This design was run with a modified .lib file in place of the original IHP SG13G2 PDK's. Gate delays, capacitances and power were changed (see the excerpt below), so these are not the results of the original IHP SG13G2. The PDK's .lef, .gds and wire RC files are unchanged.

## config.mk

```make
export PLATFORM = ihp-sg13g2
export DESIGN_NAME = net_out_arbiter_flat
export DESIGN_NICKNAME = d
export VERILOG_FILES = /design/src/rtl/net_out_arbiter_if.sv /design/src/rtl/net_out_arbiter.sv /design/src/flat_wrapper.sv
export SDC_FILE = /design/constraint.sdc
export NUM_CORES = 1
export LEC_CHECK = 0
export ABC_AREA = 0
export BUFFER_PORTS_ARGS = -buffer_cell sg13g2_buf_2
export CAP_MARGIN = 20
export CORE_MARGIN = 22
export CORE_UTILIZATION = 50
export CTS_CLUSTER_DIAMETER = 40
export DETAILED_ROUTE_END_ITERATION = 6
export GPL_TIMING_DRIVEN = 0
export LIB_FILES = /design/modified/sg13g2_stdcell_typ_1p20V_25C.lib
export PLACE_DENSITY = 0.88
export SYNTH_ARGS = -nofsm -noshare
export SYNTH_HDL_FRONTEND = slang
export SYNTH_SLANG_ARGS = --single-unit
```

## constraint.sdc

```tcl
create_clock -name clock -period 3.13 [get_ports clock]
set_clock_uncertainty 0.2 [all_clocks]
set_input_delay 0.1565 -clock clock [delete_from_list [all_inputs] [get_ports clock]]
set_output_delay 0.1565 -clock clock [all_outputs]
set_load 0.01 [all_outputs]
```

## src/rtl/net_out_arbiter_if.sv

```systemverilog
// Transmit bundle for net_out_arbiter: N_PORTS requester flit streams in,
// one merged 64-bit flit stream out.
interface net_out_arbiter_if #(
  parameter int N_PORTS = 4
);
  logic [N_PORTS-1:0]    in_valid;
  logic [N_PORTS-1:0]    in_ready;
  logic [64*N_PORTS-1:0] in_data;
  logic [8*N_PORTS-1:0]  in_keep;
  logic [N_PORTS-1:0]    in_last;
  logic                  out_valid;
  logic                  out_ready;
  logic [63:0]           out_data;
  logic [7:0]            out_keep;
  logic                  out_last;

  modport slave (
    input  in_valid, in_data, in_keep, in_last, out_ready,
    output in_ready, out_valid, out_data, out_keep, out_last
  );

  modport master (
    output in_valid, in_data, in_keep, in_last, out_ready,
    input  in_ready, out_valid, out_data, out_keep, out_last
  );
endinterface

```

## src/rtl/net_out_arbiter.sv

```systemverilog
// Packet-granular round-robin arbiter sharing one network transmit stream
// among N_PORTS requesters, with per-port packet counters and oversize flags.
module net_out_arbiter #(
  parameter int N_PORTS   = 4,
  parameter int MAX_FLITS = 190
) (
  input  logic                   clock,
  input  logic                   reset,
  net_out_arbiter_if.slave       bus,
  output logic [2:0]             grant_port,
  output logic                   busy,
  output logic [16*N_PORTS-1:0]  pkt_count,
  output logic [N_PORTS-1:0]     oversize
);
  localparam int IDX_W = (N_PORTS > 1) ? $clog2(N_PORTS) : 1;
  localparam int CNT_W = $clog2(MAX_FLITS + 1);

  typedef enum logic {IDLE, BUSY} state_t;

  state_t           state_reg, state_next;
  logic [2:0]       grant_reg, grant_next;
  logic [2:0]       last_grant_reg, last_grant_next;
  logic [CNT_W-1:0] flit_cnt_reg, flit_cnt_next;

  logic [IDX_W-1:0] sel;
  logic [IDX_W-1:0] cand;
  logic [2:0]       arb_port;
  logic             arb_found;
  logic             xfer;
  logic             at_limit;

  assign sel        = grant_reg[IDX_W-1:0];
  assign grant_port = grant_reg;
  assign busy       = (state_reg == BUSY);
  assign xfer       = bus.out_valid && bus.out_ready;
  assign at_limit   = (flit_cnt_reg == CNT_W'(MAX_FLITS));

  // Rotating priority: the search starts just after the last port served.
  always_comb begin
    arb_found = 1'b0;
    arb_port  = '0;
    cand      = '0;
    for (int k = 1; k <= N_PORTS; k++) begin
      cand = IDX_W'((int'(last_grant_reg) + k) % N_PORTS);
      if (!arb_found && bus.in_valid[cand]) begin
        arb_found = 1'b1;
        arb_port  = 3'(cand);
      end
    end
  end

  always_comb begin
    bus.out_valid = 1'b0;
    bus.out_data  = '0;
    bus.out_keep  = '0;
    bus.out_last  = 1'b0;
    if (state_reg == BUSY) begin
      bus.out_valid = bus.in_valid[sel];
      bus.out_data  = bus.in_data[64*sel +: 64];
      bus.out_keep  = bus.in_keep[8*sel +: 8];
      bus.out_last  = bus.in_last[sel];
    end
  end

  always_comb begin
    state_next      = state_reg;
    grant_next      = grant_reg;
    last_grant_next = last_grant_reg;
    flit_cnt_next   = flit_cnt_reg;
    case (state_reg)
      IDLE: begin
        if (arb_found) begin
          grant_next = arb_port;
          state_next = BUSY;
        end
      end
      BUSY: begin
        if (xfer) begin
          if (bus.out_last) begin
            last_grant_next = grant_reg;
            flit_cnt_next   = '0;
            state_next      = IDLE;
          end else if (!at_limit) begin
            flit_cnt_next = flit_cnt_reg + 1'b1;
          end
        end
      end
      default: state_next = IDLE;
    endcase
  end

  always_ff @(posedge clock) begin
    if (reset) begin
      state_reg      <= IDLE;
      grant_reg      <= '0;
      last_grant_reg <= 3'(N_PORTS - 1);
      flit_cnt_reg   <= '0;
    end else begin
      state_reg      <= state_next;
      grant_reg      <= grant_next;
      last_grant_reg <= last_grant_next;
      flit_cnt_reg   <= flit_cnt_next;
    end
  end

  for (genvar gi = 0; gi < N_PORTS; gi++) begin : g_port
    logic        granted;
    logic [15:0] pkt_cnt_reg;
    logic        oversize_reg;

    assign granted         = (state_reg == BUSY) && (sel == IDX_W'(gi));
    assign bus.in_ready[gi] = granted && bus.out_ready;

    // A flit moving while the count already sits at the limit means the packet is too long.
    always_ff @(posedge clock) begin
      if (reset) begin
        pkt_cnt_reg  <= '0;
        oversize_reg <= 1'b0;
      end else begin
        if (granted && xfer && bus.out_last) pkt_cnt_reg <= pkt_cnt_reg + 16'd1;
        if (granted && xfer && at_limit)     oversize_reg <= 1'b1;
      end
    end

    assign pkt_count[16*gi +: 16] = pkt_cnt_reg;
    assign oversize[gi]           = oversize_reg;
  end
endmodule

```

## src/flat_wrapper.sv

```systemverilog
// flat-port wrapper written by rule: the top's interface ports become plain ports
module net_out_arbiter_flat 
#(
  parameter int N_PORTS   = 4,
  parameter int MAX_FLITS = 190
)
  (clock, reset, grant_port, busy, pkt_count, oversize, bus_in_valid, bus_in_data, bus_in_keep, bus_in_last, bus_out_ready, bus_in_ready, bus_out_valid, bus_out_data, bus_out_keep, bus_out_last);
  net_out_arbiter_if #(.N_PORTS(N_PORTS)) bus_i ();
  input  logic clock;
  input  logic reset;
  output logic [2:0] grant_port;
  output logic busy;
  output logic [16*N_PORTS-1:0] pkt_count;
  output logic [N_PORTS-1:0] oversize;
  input wire logic [$bits(bus_i.in_valid)-1:0] bus_in_valid;
  input wire logic [$bits(bus_i.in_data)-1:0] bus_in_data;
  input wire logic [$bits(bus_i.in_keep)-1:0] bus_in_keep;
  input wire logic [$bits(bus_i.in_last)-1:0] bus_in_last;
  input wire logic [$bits(bus_i.out_ready)-1:0] bus_out_ready;
  output wire logic [$bits(bus_i.in_ready)-1:0] bus_in_ready;
  output wire logic [$bits(bus_i.out_valid)-1:0] bus_out_valid;
  output wire logic [$bits(bus_i.out_data)-1:0] bus_out_data;
  output wire logic [$bits(bus_i.out_keep)-1:0] bus_out_keep;
  output wire logic [$bits(bus_i.out_last)-1:0] bus_out_last;
  assign bus_i.in_valid = bus_in_valid;
  assign bus_i.in_data = bus_in_data;
  assign bus_i.in_keep = bus_in_keep;
  assign bus_i.in_last = bus_in_last;
  assign bus_i.out_ready = bus_out_ready;
  assign bus_in_ready = bus_i.in_ready;
  assign bus_out_valid = bus_i.out_valid;
  assign bus_out_data = bus_i.out_data;
  assign bus_out_keep = bus_i.out_keep;
  assign bus_out_last = bus_i.out_last;
  net_out_arbiter #(.N_PORTS(N_PORTS), .MAX_FLITS(MAX_FLITS)) u_core (.clock(clock), .reset(reset), .bus(bus_i), .grant_port(grant_port), .busy(busy), .pkt_count(pkt_count), .oversize(oversize));
endmodule
```

## ihp-sg13g2_excerpts/config.mk

```make
# Excerpt of ihp-sg13g2/config.mk
# A value set with ?= is a default, which the design's own settings replace.
export DONT_USE_CELLS += \
sg13g2_lgcp_1 \
sg13g2_sighold \
sg13g2_slgcp_1 \
sg13g2_dfrbp_2
export CORE_MARGIN ?= 17.5
export PLACE_DENSITY ?= 0.65
export MIN_ROUTING_LAYER    ?= Metal2
export MAX_ROUTING_LAYER    ?= Metal5
```

## ihp-sg13g2_excerpts/tech.lef

```lef
# Excerpt of ihp-sg13g2/lef/sg13g2_tech.lef
LAYER Metal1
  TYPE ROUTING ;
  DIRECTION HORIZONTAL ;
  PITCH 0.42 ;
  WIDTH 0.16 ;
END Metal1
LAYER Metal2
  TYPE ROUTING ;
  DIRECTION VERTICAL ;
  PITCH 0.48 ;
  WIDTH 0.20 ;
END Metal2
LAYER Metal3
  TYPE ROUTING ;
  DIRECTION HORIZONTAL ;
  PITCH 0.42 ;
  WIDTH 0.20 ;
END Metal3
LAYER Metal4
  TYPE ROUTING ;
  DIRECTION VERTICAL ;
  PITCH 0.48 ;
  WIDTH 0.20 ;
END Metal4
LAYER Metal5
  TYPE ROUTING ;
  DIRECTION HORIZONTAL ;
  PITCH 0.42 ;
  WIDTH 0.20 ;
END Metal5
# Excerpt of ihp-sg13g2/lef/sg13g2_stdcell.lef
SITE CoreSite
  CLASS CORE ;
  SIZE 0.48 BY 3.78 ;
END CoreSite
```

## ihp-sg13g2_excerpts/setRC.tcl

```tcl
# Excerpt of ihp-sg13g2/setRC.tcl
# Resistance in kohm and capacitance in pF, per um of wire. Final timing uses extracted values instead.
set_layer_rc -layer Metal2 -resistance 2.53519E-03 -capacitance 1.69121E-04
set_layer_rc -layer Metal3 -resistance 1.54329E-03 -capacitance 1.82832E-04
set_layer_rc -layer Metal4 -resistance 6.31424E-04 -capacitance 1.66454E-04
set_layer_rc -layer Metal5 -resistance 6.84051E-04 -capacitance 8.57431E-05
set_wire_rc -signal -resistance 2.07259E-03 -capacitance 1.73072E-04
set_wire_rc -clock -resistance 2.48603E-03 -capacitance 1.44812E-04
```

## ihp-sg13g2_excerpts/modified/cells.lib

```liberty
/* modified .lib (not the original values) */
/* An excerpt, not the whole library; the values are the modified ones that the flow read. It holds,
   for a selection of cell families, the type with the most instances after synthesis of the first
   run. It also covers part of the worst setup path after layout of the first run. Some of that
   path's arcs have their delay table, with only the index points near the path's slews and loads.
   Further tables are examples, with their first few index points only. Everything else is left out.
   */
/* /design/modified/sg13g2_stdcell_typ_1p20V_25C.lib (modified) */
library (sg13g2_stdcell_typ_1p20V_25C) {
  delay_model : table_lookup;
  capacitive_load_unit (1,pf);
  leakage_power_unit : "1pW";
  time_unit : "1ns";
  voltage_unit : "1V";
  nom_voltage : 1.2;
  power_lut_template (POWER_7x7ds1) {
    variable_1 : input_transition_time;
    variable_2 : total_output_net_capacitance;
  }
  lu_table_template (TIMING_DELAY_7x7ds1) {
    variable_1 : input_net_transition;
    variable_2 : total_output_net_capacitance;
  }
  power_lut_template (passive_POWER_7x1ds1) {
    variable_1 : input_transition_time;
  }
  cell (sg13g2_a21oi_1) {
    area : 9.072;
    cell_leakage_power : 176.295;
    pin (Y) {
      direction : "output";
      function : "!((A1*A2)+B1)";
      max_capacitance : 0.3;
      timing () {
        related_pin : "A1";
        timing_sense : negative_unate;
        timing_type : combinational;
        cell_rise (TIMING_DELAY_7x7ds1) {
          index_1 ("0.0186, 0.0966");
          index_2 ("0.001, 0.0234, 0.039");
          values ( \
            "0.0924131, 0.352045, 0.52941", \
            "0.143116, 0.415989, 0.594189" \
          );
        }
      }
    }
    pin (A1) {
      direction : "input";
      capacitance : 0.00301392;
    }
    pin (A2) {
      direction : "input";
      capacitance : 0.00304949;
    }
    pin (B1) {
      direction : "input";
      capacitance : 0.00287829;
    }
  }
  cell (sg13g2_and2_1) {
    area : 9.072;
    cell_leakage_power : 235.313;
    pin (X) {
      direction : "output";
      function : "(A*B)";
      max_capacitance : 0.3;
      timing () {
        related_pin : "A";
        timing_sense : positive_unate;
        timing_type : combinational;
        cell_rise (TIMING_DELAY_7x7ds1) {
          index_1 ("0.174, 0.3294, 0.6408");
          index_2 ("0.001, 0.0234, 0.039");
          values ( \
            "0.15071, 0.239646, 0.2949", \
            "0.188327, 0.280938, 0.335885", \
            "0.238486, 0.340248, 0.39506" \
          );
        }
      }
      internal_power () {
        related_pin : "B";
        rise_power (POWER_7x7ds1) {
          index_1 ("0.0186, 0.0966, 0.174");
          index_2 ("0.001, 0.0234");
          values ( \
            "0.00739004, 0.00777066", \
            "0.00715689, 0.00749761", \
            "0.00711442, 0.00739844" \
          );
        }
      }
    }
    pin (A) {
      direction : "input";
      capacitance : 0.00371214;
    }
    pin (B) {
      direction : "input";
      capacitance : 0.00370274;
    }
  }
  cell (sg13g2_buf_1) {
    area : 7.2576;
    cell_leakage_power : 197.467;
    pin (X) {
      direction : "output";
      function : "A";
      max_capacitance : 0.3;
    }
    pin (A) {
      direction : "input";
      capacitance : 0.00235393;
    }
  }
  cell (sg13g2_buf_2) {
    area : 9.072;
    pin (X) {
      direction : "output";
      function : "A";
      max_capacitance : 0.6;
      timing () {
        related_pin : "A";
        timing_sense : positive_unate;
        timing_type : combinational;
        cell_rise (TIMING_DELAY_7x7ds1) {
          index_1 ("0.0186, 0.0966, 0.174");
          index_2 ("0.001, 0.0468, 0.078");
          values ( \
            "0.0779349, 0.175421, 0.236254", \
            "0.129977, 0.228965, 0.289732", \
            "0.163649, 0.264696, 0.325556" \
          );
        }
      }
    }
    pin (A) {
      direction : "input";
      capacitance : 0.00272403;
    }
  }
  cell (sg13g2_buf_8) {
    area : 23.5872;
    pin (X) {
      direction : "output";
      function : "A";
      max_capacitance : 2.4;
      timing () {
        related_pin : "A";
        timing_sense : positive_unate;
        timing_type : combinational;
        cell_rise (TIMING_DELAY_7x7ds1) {
          index_1 ("0.0186, 0.0966");
          index_2 ("0.001, 0.1872");
          values ( \
            "0.0776599, 0.178908", \
            "0.130213, 0.233096" \
          );
        }
      }
    }
    pin (A) {
      direction : "input";
      capacitance : 0.00890841;
    }
  }
  cell (sg13g2_dfrbpq_1) {
    area : 48.9888;
    cell_leakage_power : 724.933;
    pin (Q) {
      direction : "output";
      function : "IQ";
      max_capacitance : 0.3;
      timing () {
        related_pin : "CLK";
        timing_sense : non_unate;
        timing_type : rising_edge;
        cell_rise (TIMING_DELAY_7x7ds1) {
          index_1 ("0.0186, 0.0966, 0.174");
          index_2 ("0.001, 0.0234, 0.039");
          values ( \
            "0.214147, 0.303532, 0.362875", \
            "0.26562, 0.355792, 0.415294", \
            "0.300786, 0.390793, 0.450279" \
          );
        }
      }
    }
    pin (CLK) {
      direction : "input";
      capacitance : 0.00268659;
      internal_power () {
        rise_power (passive_POWER_7x1ds1) {
          index_1 ("0.0186, 0.0966");
          values ( \
            "0.0133666, 0.0128992" \
          );
        }
      }
    }
    pin (D) {
      direction : "input";
      capacitance : 0.00137703;
    }
    pin (RESET_B) {
      direction : "input";
      capacitance : 0.00493406;
    }
    ff (IQ,IQN) {
      clear : "RESET_B'";
      clocked_on : "CLK";
      next_state : "D";
    }
  }
  cell (sg13g2_inv_1) {
    area : 5.4432;
    cell_leakage_power : 113.406;
    pin (Y) {
      direction : "output";
      function : "!(A)";
      max_capacitance : 0.3;
      timing () {
        related_pin : "A";
        timing_sense : negative_unate;
        timing_type : combinational;
        cell_rise (TIMING_DELAY_7x7ds1) {
          index_1 ("0.0186, 0.0966, 0.174");
          index_2 ("0.001, 0.0234");
          values ( \
            "0.0281736, 0.116309", \
            "0.0545718, 0.174509", \
            "0.0677592, 0.220611" \
          );
        }
      }
    }
    pin (A) {
      direction : "input";
      capacitance : 0.00412913;
    }
  }
  cell (sg13g2_mux4_1) {
    area : 38.1024;
    cell_leakage_power : 595.168;
    pin (X) {
      direction : "output";
      function : "(A0*(!S0*!S1))+(A1*(S0*!S1))+(A2*(!S0*S1))+(A3*(S0*S1))";
      max_capacitance : 0.3;
      timing () {
        related_pin : "A0";
        timing_sense : positive_unate;
        timing_type : combinational;
        cell_rise (TIMING_DELAY_7x7ds1) {
          index_1 ("0.0186, 0.0966");
          index_2 ("0.001, 0.0234, 0.039");
          values ( \
            "0.188365, 0.29753, 0.359135", \
            "0.233511, 0.34286, 0.404488" \
          );
        }
      }
      internal_power () {
        related_pin : "S1";
        rise_power (POWER_7x7ds1) {
          index_1 ("0.0186, 0.0966, 0.174");
          index_2 ("0.001, 0.0234");
          values ( \
            "0.00929559, 0.00966959", \
            "0.00966234, 0.0101153", \
            "0.0100023, 0.0103449" \
          );
        }
      }
    }
    pin (A0) {
      direction : "input";
      capacitance : 0.00345018;
    }
    pin (A1) {
      direction : "input";
      capacitance : 0.00342208;
    }
    pin (A2) {
      direction : "input";
      capacitance : 0.0034485;
    }
    pin (A3) {
      direction : "input";
      capacitance : 0.00352508;
    }
    pin (S0) {
      direction : "input";
      capacitance : 0.0102285;
    }
    pin (S1) {
      direction : "input";
      capacitance : 0.00622238;
    }
  }
  cell (sg13g2_nand2_1) {
    area : 7.2576;
    cell_leakage_power : 91.8075;
    pin (Y) {
      direction : "output";
      function : "!(A*B)";
      max_capacitance : 0.3;
      timing () {
        related_pin : "A";
        timing_sense : negative_unate;
        timing_type : combinational;
        cell_rise (TIMING_DELAY_7x7ds1) {
          index_1 ("0.0186, 0.0966");
          index_2 ("0.001, 0.0234");
          values ( \
            "0.0324867, 0.12421", \
            "0.062499, 0.185204" \
          );
        }
      }
    }
    pin (A) {
      direction : "input";
      capacitance : 0.00346312;
    }
    pin (B) {
      direction : "input";
      capacitance : 0.00357374;
    }
  }
  cell (sg13g2_nor2_1) {
    area : 7.2576;
    cell_leakage_power : 141.799;
    pin (Y) {
      direction : "output";
      function : "!(A+B)";
      max_capacitance : 0.3;
      timing () {
        related_pin : "A";
        timing_sense : negative_unate;
        timing_type : combinational;
        cell_rise (TIMING_DELAY_7x7ds1) {
          index_1 ("0.0186, 0.0966");
          index_2 ("0.001, 0.0234, 0.039");
          values ( \
            "0.0511764, 0.210959, 0.320489", \
            "0.0800449, 0.248929, 0.358828" \
          );
        }
      }
    }
    pin (A) {
      direction : "input";
      capacitance : 0.00334475;
    }
    pin (B) {
      direction : "input";
      capacitance : 0.00321097;
    }
  }
  cell (sg13g2_o21ai_1) {
    area : 9.072;
    cell_leakage_power : 145.636;
    pin (Y) {
      direction : "output";
      function : "!((A1+A2)*B1)";
      max_capacitance : 0.3;
      timing () {
        related_pin : "A1";
        timing_sense : negative_unate;
        timing_type : combinational;
        cell_rise (TIMING_DELAY_7x7ds1) {
          index_1 ("0.0186, 0.0966, 0.174");
          index_2 ("0.001, 0.0234, 0.039");
          values ( \
            "0.0741941, 0.248226, 0.367392", \
            "0.105837, 0.284196, 0.403676", \
            "0.126411, 0.314979, 0.434897" \
          );
        }
      }
    }
    pin (A1) {
      direction : "input";
      capacitance : 0.00394471;
    }
    pin (A2) {
      direction : "input";
      capacitance : 0.0039085;
    }
    pin (B1) {
      direction : "input";
      capacitance : 0.00375527;
    }
  }
  cell (sg13g2_or2_1) {
    area : 9.072;
    cell_leakage_power : 136.725;
    pin (X) {
      direction : "output";
      function : "(A+B)";
      max_capacitance : 0.3;
      timing () {
        related_pin : "A";
        timing_sense : positive_unate;
        timing_type : combinational;
        cell_rise (TIMING_DELAY_7x7ds1) {
          index_1 ("0.0186, 0.0966, 0.174");
          index_2 ("0.001, 0.0234, 0.039");
          values ( \
            "0.074404, 0.16149, 0.218822", \
            "0.12346, 0.211237, 0.268638", \
            "0.155096, 0.24402, 0.301368" \
          );
        }
      }
    }
    pin (A) {
      direction : "input";
      capacitance : 0.0025675;
    }
    pin (B) {
      direction : "input";
      capacitance : 0.002389;
    }
  }
  cell (sg13g2_tiehi) {
    area : 7.2576;
    cell_leakage_power : 105.68;
    pin (L_HI) {
      direction : "output";
      function : "1";
    }
  }
  cell (sg13g2_xnor2_1) {
    area : 14.5152;
    cell_leakage_power : 241.511;
    pin (Y) {
      direction : "output";
      function : "!(A^B)";
      max_capacitance : 0.3;
      timing () {
        related_pin : "A";
        timing_sense : non_unate;
        timing_type : combinational;
        cell_rise (TIMING_DELAY_7x7ds1) {
          index_1 ("0.0186, 0.0966, 0.174");
          index_2 ("0.001, 0.0234");
          values ( \
            "0.0745227, 0.255389", \
            "0.112255, 0.299459", \
            "0.135695, 0.337523" \
          );
        }
      }
    }
    pin (A) {
      direction : "input";
      capacitance : 0.00685858;
    }
    pin (B) {
      direction : "input";
      capacitance : 0.00620774;
    }
  }
}
```

(results with the modified .lib)
# Word level (Yosys, flattened, before mapping)
# Cells that the tools add are included.
dict set report op_classes {
  n_mux 30
  eq_ne 5
  bitwise_logic 1
  shift 2
  reduce_logical 31
  order_cmp 5
  addsub 9
}
# operator count
set ops {}
lappend ops {{indexed part select 256 x 9 -> 64 bit} 1}
lappend ops {{adder 16 x 1 -> 16 bit, second input constant} 4}
lappend ops {{two-way mux 64 bit} 1}
lappend ops {{indexed part select 32 x 6 -> 8 bit} 1}
lappend ops {{logical AND 1 bit} 24}
lappend ops {{two-way mux 8 bit} 3}
lappend ops {{less-than comparator 2 x 3 -> 1 bit, second input constant} 5}
lappend ops {{two-way mux 1 bit} 15}
lappend ops {{binary-select mux 1 bit (select 2 bit)} 6}
lappend ops {{two-way mux 3 bit} 3}
lappend ops {{adder 8 x 1 -> 8 bit, second input constant} 1}
lappend ops {{equality test 8 bit, second input constant} 1}
lappend ops {{AND reduction 3 bit} 2}
lappend ops {{adder 2 x 1 -> 2 bit, second input constant} 2}
lappend ops {{adder 2 bit, second input constant} 2}
lappend ops {{equality test 2 bit, second input constant} 2}
lappend ops {{zero test 1 bit} 3}
lappend ops {{equality test 2 x 1 -> 1 bit, second input constant} 1}
lappend ops {{zero test 2 bit} 1}
lappend ops {{two-way mux 2 bit} 1}
lappend ops {{!= test 2 x 1 -> 1 bit, second input constant} 1}
lappend ops {{case mux 1 bit (2 select lines)} 1}
lappend ops {{AND reduction 2 bit} 1}
lappend ops {{NOT 1 bit} 1}
dict set report totals {
  output_inout_bits 150
  elab_cells 95
  reg_bits 82
  input_bits 299
}

# Depth between registers and ports, before layout
# Gate-level depths: netlist of the first run.
dict set report logic_depth {
  ltp_word 15
  depth_mapped 9
  depth_no_buf 5
}

# Least setup slack after synthesis of the first run
# OpenSTA, ideal clock, no wires.
dict set report synth_path {
  kind {register to register}
  from {reg u_core.grant_reg[1] (netlist: u_core.grant_port[1])}
  to {reg u_core.g_port[3].pkt_cnt_reg[10]}
  path_buffers 4
  synth_period_minus_slack_ns 2.152
  path_stages_with_launch 10
  required_ns 2.750
  setup_slack_ns 0.978
  arrival_time_ns 1.772
  setup_time_ns 0.180
  cell_sequence {dfrbpq_1 -> buf_8 -> buf_8 -> and4_1 -> buf_2 -> nand4_1 -> buf_2 -> nor4_1 -> xnor2_1 -> nor2_1}
}
dict set report synth_via {
  elab_chain_cells 6
}
# item line
set synth_lines {}
lappend synth_lines {{start: declaration} net_out_arbiter.sv:21} ;# logic [2:0] grant_reg, grant_next;
lappend synth_lines {{start signal: assignment} net_out_arbiter.sv:100} ;# grant_reg <= grant_next;
lappend synth_lines {{binary-select mux 1 bit (select 2 bit)} net_out_arbiter.sv:58} ;# bus.out_valid = bus.in_valid[sel];
lappend synth_lines {{two-way mux 1 bit (not written as such)} net_out_arbiter.sv:58}
lappend synth_lines {{two-way mux 1 bit} net_out_arbiter.sv:57} ;# if (state_reg == BUSY) begin
lappend synth_lines {{logical AND 1 bit} net_out_arbiter.sv:35} ;# assign xfer = bus.out_valid && bus.out_ready;
lappend synth_lines {{logical AND 1 bit} net_out_arbiter.sv:120} ;# if (granted && xfer && bus.out_last) pkt_cnt_reg <= pkt_cnt_reg + 16'd1;
lappend synth_lines {{logical AND 1 bit *} net_out_arbiter.sv:120}
lappend synth_lines {{end signal: assignment} net_out_arbiter.sv:120}
lappend synth_lines {{end: declaration} net_out_arbiter.sv:108} ;# logic [15:0] pkt_cnt_reg;
# Every way passes the cells marked *; elsewhere a longest branch is shown, timed or not. The select of a mux whose other input is x is not followed.
# A chain may end at the register's enable or synchronous reset.

# Worst setup path in the final report of the first run
dict set report layout_path {
  from {reg u_core.state_reg (netlist: u_core.busy)}
  to {out bus_out_data[23]}
}
dict set report layout_via {
  elab_chain_cells 1
}
# item line
set layout_lines {}
lappend layout_lines {{start: declaration} net_out_arbiter.sv:20} ;# state_t state_reg, state_next;
lappend layout_lines {{start signal: assignment} net_out_arbiter.sv:99} ;# state_reg <= state_next;
lappend layout_lines {{two-way mux 64 bit} net_out_arbiter.sv:57}
lappend layout_lines {{end: declaration} flat_wrapper.sv:22} ;# output wire logic [$bits(bus_i.out_data)-1:0] bus_out_data;
# Every way passes these cells.

# Cells and area after synthesis of the first run, for the excerpt's cell types
# cell count area_um2
set synth_cell_usage {}
lappend synth_cell_usage {dfrbpq_1 81 3968.1}
lappend synth_cell_usage {and2_1 80 725.8}
lappend synth_cell_usage {nor2_1 78 566.1}
lappend synth_cell_usage {mux4_1 74 2819.6}
lappend synth_cell_usage {buf_1 48 348.4}
lappend synth_cell_usage {xnor2_1 44 638.7}
lappend synth_cell_usage {nand2_1 27 196.0}
lappend synth_cell_usage {a21oi_1 25 226.8}
lappend synth_cell_usage {inv_1 24 130.6}
lappend synth_cell_usage {buf_2 20 181.4}
lappend synth_cell_usage {o21ai_1 10 90.7}
lappend synth_cell_usage {buf_8 6 141.5}
lappend synth_cell_usage {or2_1 6 54.4}
lappend synth_cell_usage {tiehi 1 7.3}
lappend synth_cell_usage {{other types (21)} 159 1852.5}
lappend synth_cell_usage {total 683 11947.8}

# Cell delays on the worst setup path of the routed design of the first run
# Extracted parasitics: loads include the wires, and delays are computed at the effective capacitance, not at the whole load.
dict set report layout_launch {
  kind {register to output}
  launch_clock_arrival_ns 0.4308
}
# cell arc edge_in_out input_wire_delay_ns input_slew_ns load_pF arc_delay_ns t_out_ns
set layout_path_arcs {}
lappend layout_path_arcs {dfrbpq_1 {CLK -> Q} {rise -> rise} 0.0000 0.0438 0.0145 0.2849 0.7157}
lappend layout_path_arcs {buf_8 {A -> X} {rise -> rise} 0.0001 0.0924 0.0123 0.1336 0.8494}
lappend layout_path_arcs {buf_1 {A -> X} {rise -> rise} 0.0001 0.0322 0.0454 0.2533 1.1028}
lappend layout_path_arcs {buf_1 {A -> X} {rise -> rise} 0.0000 0.2637 0.0137 0.2218 1.3246}
lappend layout_path_arcs {buf_1 {A -> X} {rise -> rise} 0.0001 0.0959 0.0537 0.3232 1.6480}
lappend layout_path_arcs {buf_1 {A -> X} {rise -> rise} 0.0013 0.3102 0.0219 0.2698 1.9191}
lappend layout_path_arcs {buf_1 {A -> X} {rise -> rise} 0.0001 0.1387 0.0512 0.3309 2.2500}
lappend layout_path_arcs {and2_1 {A -> X} {rise -> rise} 0.0007 0.2966 0.0084 0.2105 2.4612}
lappend layout_path_arcs {buf_2 {A -> X} {rise -> rise} 0.0002 0.0673 0.0296 0.1713 2.6328}
dict set report layout_capture {
  arrival_time_ns 2.6339
  required_ns 2.7735
  setup_slack_ns 0.1396
}

(results with the modified .lib)
==> implementation parameters, run 1 <==
Parameter                              Value

Outcome
  Run status    finished, violations left
  Violated checks    fanout limit

Worst setup path
  Critical path's slowest cell    sg13g2_buf_1
  Data required, critical path    ~2.8 ns
  Worst-case register-to-register setup slack    between 0.15 and 0.2 ns
  Startpoint class of the critical path    register
  Category of the critical setup timing path    reg2out
  Delay of the slowest cell on the worst path    roughly 0.33 ns
  Maximum fanout along the worst path    8
  Type of destination of the critical path    output port
  CP delay by family, top    buffers and inverters
  Crit path arrival time    around 2.6 ns
  Critical-path cell list    buf_8, buf_1, buf_1, buf_1, buf_1, buf_1, and2_1, buf_2
  Critical path's most frequent cell    sg13g2_buf_1
  Count of buffer and inverter cells on the critical path    7

Final layout
  Leading cell types in the layout, fill and taps excluded    sg13g2_buf_2 (482), sg13g2_dfrbpq_1 (81), sg13g2_tiehi (81)
  Final Util    around three quarters
  Max reg flops    64
  Number of inserted diodes    0
  Fraction of final layout cells sized beyond drive strength 1    roughly 41%
  Most frequent standard cell in the layout excluding fill and tap cells    sg13g2_buf_2
  Relative area change from synthesis to final layout    50.0%
  Number of nets in the layout    ~1600

Floorplan
  Placeable core area    23300 um^2
  Y dimension of the die    199 um
  Starting density of the core    roughly half
  Number of top-level design ports    449
  Area of the die    just under 40000 um^2
  Number of placement rows    40
  Overall die width    just under 200 um
  Count of inserted tapcells    0

STA
  Pins over their fanout limit    1
  Fin. Hold Viols    0
  Max frequency    about 330 MHz
  Worst Slack Setup Final    between 0.1 and 0.15 ns
  Actual slew at the worst max-slew pin    around 0.44 ns
  Slew HR    82.3%
  Final-report max-slew violation count    0
  Shortest period the worst path allows    approximately 3 ns
  Final-layout worst hold slack    about 0.05 ns
  # setup viols final    0
  Fraction of the cycle the final worst path needs    between 90 and 100%

Clock network
  TritonCTS clock tree    built
  Num CTS Buffers    17
  Clock tree buffer depth    2
  Deepest level of the CTS H-tree    4
  Clock transition time at the flip-flop clock pins of the worst setup and hold paths    around 0.040 ns
  Clk sinks    between 80 and 90
  Clock latency on the worst-skew pair    0.44 ns
  Clock tree root buffer cell    sg13g2_buf_8

Synthesis
  Proportion of synthesized chip area in sequential cells    33.2%
  Number of warnings printed during yosys synthesis    1
  Post-synthesis sequential element count    about 80
  Mean post-synth cell area    roughly 17 um^2
  Cell count after synthesis    roughly 680
  Total standard cell area after synthesis    between 10000 and 15000 um^2
  Number of unique standard cell types used by synthesis    35

Routing
  WL per Instance    37.4 um
  Iter 0 DRT Violations    between 500 and 600
  Metal3 Routed Length    approximately 22000 um
  Detailed Routing Iterations Pass 1    5
  Detailed-route via count    ~7800
  Post-route DRC violation count    0
  Detailed-routed wire length on Metal4    around 3200 um
  Via-per-instance ratio    just over 6
  Wire length on Metal2    about 23000 um
  Number of antenna-violating nets in the routed design    0
  Wire length reported by the detailed router    about 48000 um

Placement
  GPL Wtd Cong    0.719
  Port bufs    around 440
  Worst-case setup slack after placement    -0.366 ns
  Post-DP HPWL    ~42000 um

Global route
  Global Route Usage Sum    around 16%
  Largest net degree at the start of global routing    17
  Vias in the first global route    between 7000 and 8000
  Number of antenna violations at the first check in global routing    0
  Overall overflow remaining after global route    0
  First-pass GRT wire length    around 66000 um

Run
  Max-cap violations    0

Min path
  Worst min-delay path class    in2reg

Power and ir drop
  Power density over the cells    between 200 and 250 nW/um^2
  Leakage power of the design    between 800 and 900 nW
  Maximum ir drop on the vdd rail    slightly below 0.008 V
## report_power, final
group	total, mW	switching (mW)	internal [mW]
logic	0.830	0.359	0.471
clock network	1.23	0.356	0.876
registers	1.70	0.00291	1.69
## through the flow
| step | setup TNS (ns) | instance area, um^2 | instances | power (mW) |
|---|---|---|---|---|
| after global placement | 0 | 16500 | 1205 | 2.48 |
| after detailed placement | -7.17 | 16900 | 1250 | 2.52 |
| after floorplan | 0 | 12500 | 763 | 2.20 |
| after global routing | -0.00423 | 17900 | 1286 | 3.84 |
| after CTS | 0 | 17800 | 1284 | 3.75 |
| final | 0 | 17900 | 1286 | 3.76 |
## worst paths after layout
path	from	to	depth (start not counted)
worst max register to register	u_core.grant_port[1]	u_core.g_port[0].pkt_cnt_reg[9]	10
worst min register to register	u_core.g_port[0].oversize_reg	u_core.g_port[0].oversize_reg	2
worst max-delay path	u_core.busy	bus_out_data[23]	8
worst min-delay path	bus_in_valid[0]	u_core.busy	3
## cells by family (layout without fill, tap and decap cells)
kind of cell	count (synthesis)	in the layout	share of synthesized area, %
buffers and inverters	101	624	7.08
AND/OR/NAND/NOR	315	315	24.0
AO/OA/AOI/OAI	43	43	3.55
multiplexers	84	84	25.1
flip-flops	81	81	33.2
XOR/XNOR	57	57	6.92
other	2	82	0.121
## cells in the mapped netlist
| cell type | instances | share of area [%] |
|---|---|---|
| sg13g2_inv_1 | 24 | 1.1 |
| sg13g2_nor2b_1 | 10 | 0.76 |
| sg13g2_xnor2_1 | 44 | 5.3 |
| sg13g2_mux4_1 | 74 | 24 |
| sg13g2_or3_1 | 4 | 0.43 |
| sg13g2_nor2_1 | 78 | 4.7 |
| sg13g2_a21oi_2 | 3 | 0.36 |
| sg13g2_a221oi_1 | 1 | 0.12 |
| sg13g2_or2_1 | 6 | 0.46 |
| sg13g2_dfrbpq_1 | 81 | 33 |
| sg13g2_buf_1 | 48 | 2.9 |
| sg13g2_a21oi_1 | 25 | 1.9 |
| sg13g2_buf_4 | 3 | 0.36 |
| sg13g2_nor2_2 | 2 | 0.18 |
| sg13g2_nand2b_1 | 5 | 0.38 |
| sg13g2_a21o_1 | 3 | 0.32 |
| sg13g2_or4_1 | 2 | 0.24 |
| sg13g2_and2_1 | 80 | 6.1 |
| sg13g2_and4_1 | 8 | 0.97 |
| sg13g2_tielo | 1 | 0.061 |
| sg13g2_nor4_2 | 2 | 0.36 |
| sg13g2_nor4_1 | 17 | 1.5 |
| sg13g2_a22oi_1 | 1 | 0.091 |
| sg13g2_nor3_1 | 17 | 1.3 |
| sg13g2_and3_1 | 4 | 0.43 |
| sg13g2_xor2_1 | 13 | 1.6 |
| sg13g2_nand3b_1 | 3 | 0.32 |
| sg13g2_nand4_1 | 25 | 2.3 |
| sg13g2_buf_2 | 20 | 1.5 |
| sg13g2_nand3_1 | 25 | 1.9 |
| sg13g2_mux2_1 | 10 | 1.5 |
| sg13g2_nand2_1 | 27 | 1.6 |
| sg13g2_tiehi | 1 | 0.061 |
| sg13g2_o21ai_1 | 10 | 0.76 |
| sg13g2_buf_8 | 6 | 1.2 |
## cell type report
class                      instances  area (um^2)
tie                               82          595
multi-input combinational        499         7120
inverter                          24          131
buffer                            77          728
timing repair buffer             491         4500
clock buffer                      32          885
sequential                        81         3970
fill                             956         5370
## worst reg2reg max path: cells and delay by family, from the launching register on
family,cells,stage delay (ns)
xor gates and xnor gates,1,0.23
buffers and inverters,5,1.02
DFF,1,0.28
muxes,1,0.43
and+or+nand+nor,3,0.61
## layer usage
metal / global-route usage (%) / part of all wire, %
Metal5: 0.818 / 1.5
Metal4: 2.14 / 6.7
Metal3: 24.9 / 45
Metal2: 36.5 / 47
## timing repair
action,CTS,global route
setup buffers,1,2
gates resized for setup,20,13
endpoints found under the hold margin,1,0
hold buffers,1,0
endpoints found under the setup margin,65,53
pin swaps,1,2
(Power assumes the default switching activity.)
==> run 2: changes to the inputs <==
Settings changed: BUFFER_PORTS_ARGS -buffer_cell sg13g2_buf_2 to -buffer_cell sg13g2_buf_4.
(results with the modified .lib)
==> run 2 against run 1 <==
  * The flow still finishes with violations (fanout limit)
  * Power increased by 3.4%
  * Highest routed layer unchanged
  * Sequential power is essentially flat
  * Routed wire length up 5.7%
  * Flip-flop and latch count is the same
  * Worst setup slack worse by 0.0065 ns
  * Worst hold slack gained 0.077 ns
  * Critical path depth is 2 higher
  * Combinational power rose by 15%
  * Critical path type unchanged
==> implementation parameters, run 2 (synthesis results as in run 1) <==
Parameter                              Value

Outcome
  Run status    finished, violations left
  Violated checks    fanout limit

Min path
  Worst min-delay path class    in2reg

Floorplan
  Placeable core area    approximately 23000 um^2
  Area of the die    slightly below 40000 um^2
  Count of inserted tapcells    0
  Number of top-level design ports    449
  Number of placement rows    40
  Overall die width    approximately 200 um
  Y dimension of the die    between 150 and 200 um
  Starting density of the core    between 50% and 60%

Routing
  Via-per-instance ratio    around 5.9
  Detailed Routing Iterations Pass 1    4
  Number of antenna-violating nets in the routed design    0
  Metal3 Routed Length    about 22000 um
  Iter 0 DRT Violations    ~530
  Post-route DRC violation count    0
  Detailed-route via count    7599
  Top layer reached by signal wires    Metal5
  Wire length reported by the detailed router    approximately 51000 um
  WL per Instance    ~40 um
  Detailed-routed wire length on Metal4    between 3000 and 4000 um
  Wire length on Metal2    roughly 25000 um

STA
  Worst Slack Setup Final    0.133 ns
  # setup viols final    0
  Max frequency    between 300 and 400 MHz
  Pins over their fanout limit    1
  Fraction of the cycle the final worst path needs    ~96%
  Fin. Hold Viols    0
  Final-layout worst hold slack    between 0.1 and 0.15 ns
  Setup TNS    0 ns
  Slew HR    83.1%
  Final-report max-slew violation count    0
  Shortest period the worst path allows    3.00 ns
  Actual slew at the worst max-slew pin    about 0.42 ns

Power and ir drop
  Power density over the cells    around 190 nW/um^2
  Maximum ir drop on the vdd rail    between 0.004 and 0.005 V
  Total Power    3.89 mW
  Leakage power of the design    ~670 nW

Final layout
  Final non-filler cell total    about 1300
  Count of filler cells inserted in the layout    around 780
  Relative area change from synthesis to final layout    70.5%
  Number of nets in the layout    about 1600
  Max reg flops    64
  Fraction of final layout cells sized beyond drive strength 1    41.0%
  Number of inserted diodes    0
  Combined area of the multi-input logic cells    about 7100 um^2
  Post-route design area    20400 um^2
  Most frequent standard cell in the layout excluding fill and tap cells    sg13g2_buf_4
  Final Util    just under 90%
  Leading cell types in the layout, fill and taps excluded    sg13g2_buf_4 (451), sg13g2_dfrbpq_1 (81), sg13g2_tiehi (81)
  Area taken by flip-flops and latches    3970 um^2

Global route
  Vias in the first global route    between 7000 and 8000
  First-pass GRT wire length    about 70000 um
  Overall overflow remaining after global route    0
  Global Route Usage Sum    ~17%
  Largest net degree at the start of global routing    17
  Number of antenna violations at the first check in global routing    0

Clock network
  Deepest level of the CTS H-tree    4
  Clock tree root buffer cell    sg13g2_buf_8
  Clock tree buffer depth    2
  Clock transition time at the flip-flop clock pins of the worst setup and hold paths    0.05 ns
  TritonCTS clock tree    built
  Clock latency on the worst-skew pair    0.45 ns
  Clk sinks    slightly above 80
  Num CTS Buffers    17

Placement
  Placed instance count    around 1300
  Placed Area    ~19000 um^2
  GPL Wtd Cong    approximately 0.73
  Post-DP HPWL    44000 um
  Port bufs    approximately 440
  Worst-case setup slack after placement    -0.374 ns

Worst setup path
  Count of buffer and inverter cells on the critical path    8
  Maximum fanout along the worst path    8
  Type of destination of the critical path    output port
  Delay of the slowest cell on the worst path    between 0.3 and 0.4 ns
  Critical path's slowest cell    sg13g2_mux4_1
  Crit path arrival time    around 2.6 ns
  Category of the critical setup timing path    reg2out
  CP delay by family, top    buffers and inverters
  Data required, critical path    2.77 ns
  Startpoint class of the critical path    register
  Critical-path cell list    buf_8, buf_8, buf_2, buf_2, buf_8, buf_2, buf_4, mux4_1, and2_1, buf_4

Run
  Max-cap violations    0
## run 2: cell count changes in the layout (fill, tap and decap cells not counted), sizes merged
cell,delta
dlygate4sd3,+2
## run 2: final timing paths
path                                       from                            end  slack, ns  cells after the start
setup / recovery           u_core.grant_port[0]                bus_out_keep[5]       0.13                     10
hold / removal                  bus_in_valid[1]           u_core.grant_port[1]       0.13                      4
setup reg to reg                    u_core.busy         u_core.flit_cnt_reg[7]       0.17                     12
hold reg to reg   u_core.g_port[0].oversize_reg  u_core.g_port[0].oversize_reg       0.24                      2
## run 2: layout make-up
cell class                      count  share of cell area, %
Buffer                             77                   3.54
Clock buffer                       32                   4.35
Inverter                           24                  0.641
Multi-Input combinational cell    499                   35.0
Sequential cell                    81                   19.5
Tie cell                           82                   2.92
Timing Repair Buffer              493                   34.1
## run 2: routing by layer
metal / global-route usage, % / vias up
Metal5: 1.04 / -
Metal1: - / 3677
Metal4: 2.45 / 30
Metal2: 39.9 / 3559
Metal3: 25.8 / 333
## run 2: what timing repair did
action | in CTS | in global routing
resized for setup | 22 | 11
hold buffers | 3 | 0
pin swaps | 1 | 3
endpoints found under the hold margin | 2 | 0
setup endpoints to repair | 69 | 76
setup buffers | 1 | 2
## run 2: tightest hold or removal path, stage by stage
cell and delay, ns:
sg13g2_buf_2 0.13, sg13g2_inv_1 0.09, sg13g2_a221oi_1 0.24, sg13g2_nor3_1 0.09
## run 2: power breakdown
| group | switching, mW | internal (mW) |
|---|---|---|
| combinational | 0.359 | 0.593 |
| sequential | 0.00326 | 1.69 |
| clock | 0.361 | 0.877 |
==> run 3: changes to the inputs <==
Settings changed: BUFFER_PORTS_ARGS -buffer_cell sg13g2_buf_4 to -buffer_cell sg13g2_buf_1, CELL_PAD_IN_SITES_DETAIL_PLACEMENT from default to 0, CELL_PAD_IN_SITES_GLOBAL_PLACEMENT from default to 1, CORE_UTILIZATION 50 to 37, PLACE_DENSITY 0.88 to default, PLACE_DENSITY_LB_ADDON from default to 0.1.
(results with the modified .lib)
==> run 3 against run 2 <==
  * First-iteration DRC count is 18% lower
  * Core utilization is 33 points lower
  * Cell count stayed put
  * Global-route usage is 4.4 points lower
  * Worst setup slack better by 0.050 ns
  * Critical path depth stayed put
  * Largest cell class is now multi-input gates
  * Via count is 3.7% lower
  * Maximum frequency is 1.7% higher
  * The run still ends with fanout limit unresolved
  * Sequential power hardly changed
==> implementation parameters, run 3 (synthesis results as in run 1) <==
Parameter                              Value

Outcome
  Run status    finished, violations left
  Violated checks    fanout limit

Min path
  WHS Endpoint    u_core.busy
  Worst min-delay path class    in2reg
  Worst hold stages    4
  Start point of the worst hold path    bus_in_valid[3]

Worst setup path
  Worst-case register-to-register setup slack    around 0.22 ns
  R2r endpoint    u_core.g_port[0].pkt_cnt_reg[3]
  Data required, critical path    between 2 and 3 ns
  Maximum fanout along the worst path    8
  Category of the critical setup timing path    reg2out
  Crit path arrival time    roughly 2.6 ns
  Startpoint class of the critical path    register
  Startpoint of the most critical register-to-register path    u_core.busy
  Type of destination of the critical path    output port
  Number of cells traversed by the worst register-to-register path    11

Final layout
  Count of filler cells inserted in the layout    between 1500 and 2000
  Number of nets in the layout    ~1600
  Combined area of the multi-input logic cells    ~7100 um^2
  Relative area change from synthesis to final layout    44.1%
  Max reg flops    64
  Most frequent standard cell in the layout excluding fill and tap cells    sg13g2_buf_1
  Area taken by flip-flops and latches    about 4000 um^2
  Number of inserted diodes    0
  Leading cell types in the layout, fill and taps excluded    sg13g2_buf_1 (520), sg13g2_dfrbpq_1 (81), sg13g2_tiehi (81)
  Fraction of final layout cells sized beyond drive strength 1    between 6 and 7%

Power and ir drop
  Gate power share    20.6%
  Switching share of total power    slightly below 20%
  Maximum ir drop on the vdd rail    ~0.011 V
  Switching power summed over all nets    a little over 700 uW
  Proportion of power drawn by the clock network    around a third
  Power density over the cells    around 220 nW/um^2
  Leakage power of the design    about 1800 nW
  Flop pwr share    ~46%
  Internal power consumption    2.99 mW

Clock network
  Clock tree buffer depth    2
  Clock tree root buffer cell    sg13g2_buf_8
  Num CTS Buffers    17
  Clock latency on the worst-skew pair    around 0.44 ns
  TritonCTS clock tree    built
  Deepest level of the CTS H-tree    4
  Clk sinks    81
  Clock transition time at the flip-flop clock pins of the worst setup and hold paths    roughly 0.050 ns

Placement
  Post-DP HPWL    about 42000 um
  Port bufs    between 400 and 500
  GPL Wtd Cong    ~0.76

Run
  Max-cap violations    0

Floorplan
  Number of placement rows    47
  Count of inserted tapcells    0
  Overall die width    roughly 220 um
  Placeable core area    roughly 32000 um^2
  Y dimension of the die    around 220 um
  Starting density of the core    ~37%
  Number of top-level design ports    449
  Area of the die    roughly 50000 um^2

Global route
  Largest net degree at the start of global routing    17
  First-pass GRT wire length    roughly 67000 um
  Global Route Usage Sum    roughly an eighth
  Vias in the first global route    a little under 8000
  Number of antenna violations at the first check in global routing    0
  Overall overflow remaining after global route    0

Routing
  Number of antenna-violating nets in the routed design    0
  Iter 0 DRT Violations    ~440
  Via-per-instance ratio    about 5.7
  Post-route DRC violation count    0
  Detailed Routing Iterations Pass 1    5
  WL per Instance    37.0 um
  Detailed-route via count    between 7000 and 8000
  Wire length reported by the detailed router    approximately 48000 um

STA
  # setup viols final    0
  Slew HR    between 80% and 90%
  Actual slew at the worst max-slew pin    0.405 ns
  Pins over their fanout limit    1
  Fraction of the cycle the final worst path needs    a little over nine tenths
  Max frequency    339 MHz
  Setup TNS    0 ns
  Shortest period the worst path allows    around 2.9 ns
  RSZ-0062 raised after global routing    false
  Fin. Hold Viols    0
  Final-layout worst hold slack    roughly 0.11 ns
  Final-report max-slew violation count    0
## run 3: cell count changes in the layout (fill, tap and decap cells not counted)
| cell | change |
|---|---|
| sg13g2_buf_2 | -3 |
| sg13g2_buf_4 | -440 |
| sg13g2_nand2_2 | -1 |
| sg13g2_nand2_1 | +1 |
| sg13g2_buf_1 | +440 |
| sg13g2_nor4_2 | -1 |
| sg13g2_buf_8 | +3 |
| sg13g2_nor4_1 | +1 |
## run 3: worst max-delay path by stage
stage               slack, ns                  from                                to
floorplan                0.98  u_core.grant_port[1]  u_core.g_port[3].pkt_cnt_reg[10]
global placement         0.59  u_core.grant_port[1]                   bus_out_keep[6]
detailed placement      -0.51  u_core.grant_port[0]                  bus_out_data[60]
CTS                      0.01  u_core.grant_port[0]                  bus_out_data[51]
global route             0.02           u_core.busy            u_core.flit_cnt_reg[7]
finish                   0.18  u_core.grant_port[0]                  bus_out_data[51]
## run 3: per-layer routing
layer | global-route usage, % | routed length, um | vias to the layer above
Metal5 | 0.404 | 471 | -
Metal4 | 1.43 | 2420 | 20
Metal3 | 19.3 | 20800 | 213
Metal2 | 29.9 | 24100 | 3412
Metal1 | - | - | 3674
## run 3: through the flow
stage / cells / cell area, um^2 / power, mW / setup slack [ns] / utilization (%)
floorplan: 763 / 12500 / 2.20 / 0.978 / -
global placement: 1205 / 15700 / 2.43 / 0.587 / 49.3
detailed placement: 1250 / 16100 / 2.46 / -0.508 / 50.4
CTS: 1288 / 17200 / 3.72 / 0.0107 / 53.8
global route: 1288 / 17200 / 3.82 / 0.0188 / 54.0
finish: 1288 / 17200 / 3.70 / 0.183 / 54.0
## run 3: critical path: stages, from the launching register on
cell             delay [ns]
sg13g2_dfrbpq_1        0.28
sg13g2_buf_8           0.15
sg13g2_buf_8           0.11
sg13g2_buf_4           0.18
sg13g2_buf_8           0.15
sg13g2_buf_4           0.20
sg13g2_buf_4           0.22
sg13g2_buf_8           0.19
sg13g2_mux4_1          0.35
sg13g2_and2_1          0.12
sg13g2_buf_1           0.19
## run 3: layout make-up
cell class | count | area share, %
Multi-Input combinational cell | 499 | 41.4
Sequential cell | 81 | 23.1
Timing Repair Buffer | 493 | 21.8
Clock buffer | 32 | 5.14
Buffer | 77 | 4.37
Tie cell | 82 | 3.46
Inverter | 24 | 0.759
## run 3: power by group through the flow
| stage | logic (mW) | registers (mW) | clock network (mW) |
|---|---|---|---|
| after detailed placement | 0.744 | 1.72 | 0 |
| after floorplan | 0.482 | 1.72 | 0 |
| final | 0.762 | 1.69 | 1.25 |
| after global routing | 0.809 | 1.69 | 1.32 |
| after global placement | 0.716 | 1.72 | 0 |
| after CTS | 0.757 | 1.69 | 1.27 |
## run 3: timing repair
action,4_1_cts,5_1_grt
setup buffers,3,0
resized for setup,35,7
hold buffers,3,0
pin swaps,2,0
hold endpoints to repair,3,0
endpoints found under the setup margin,78,63
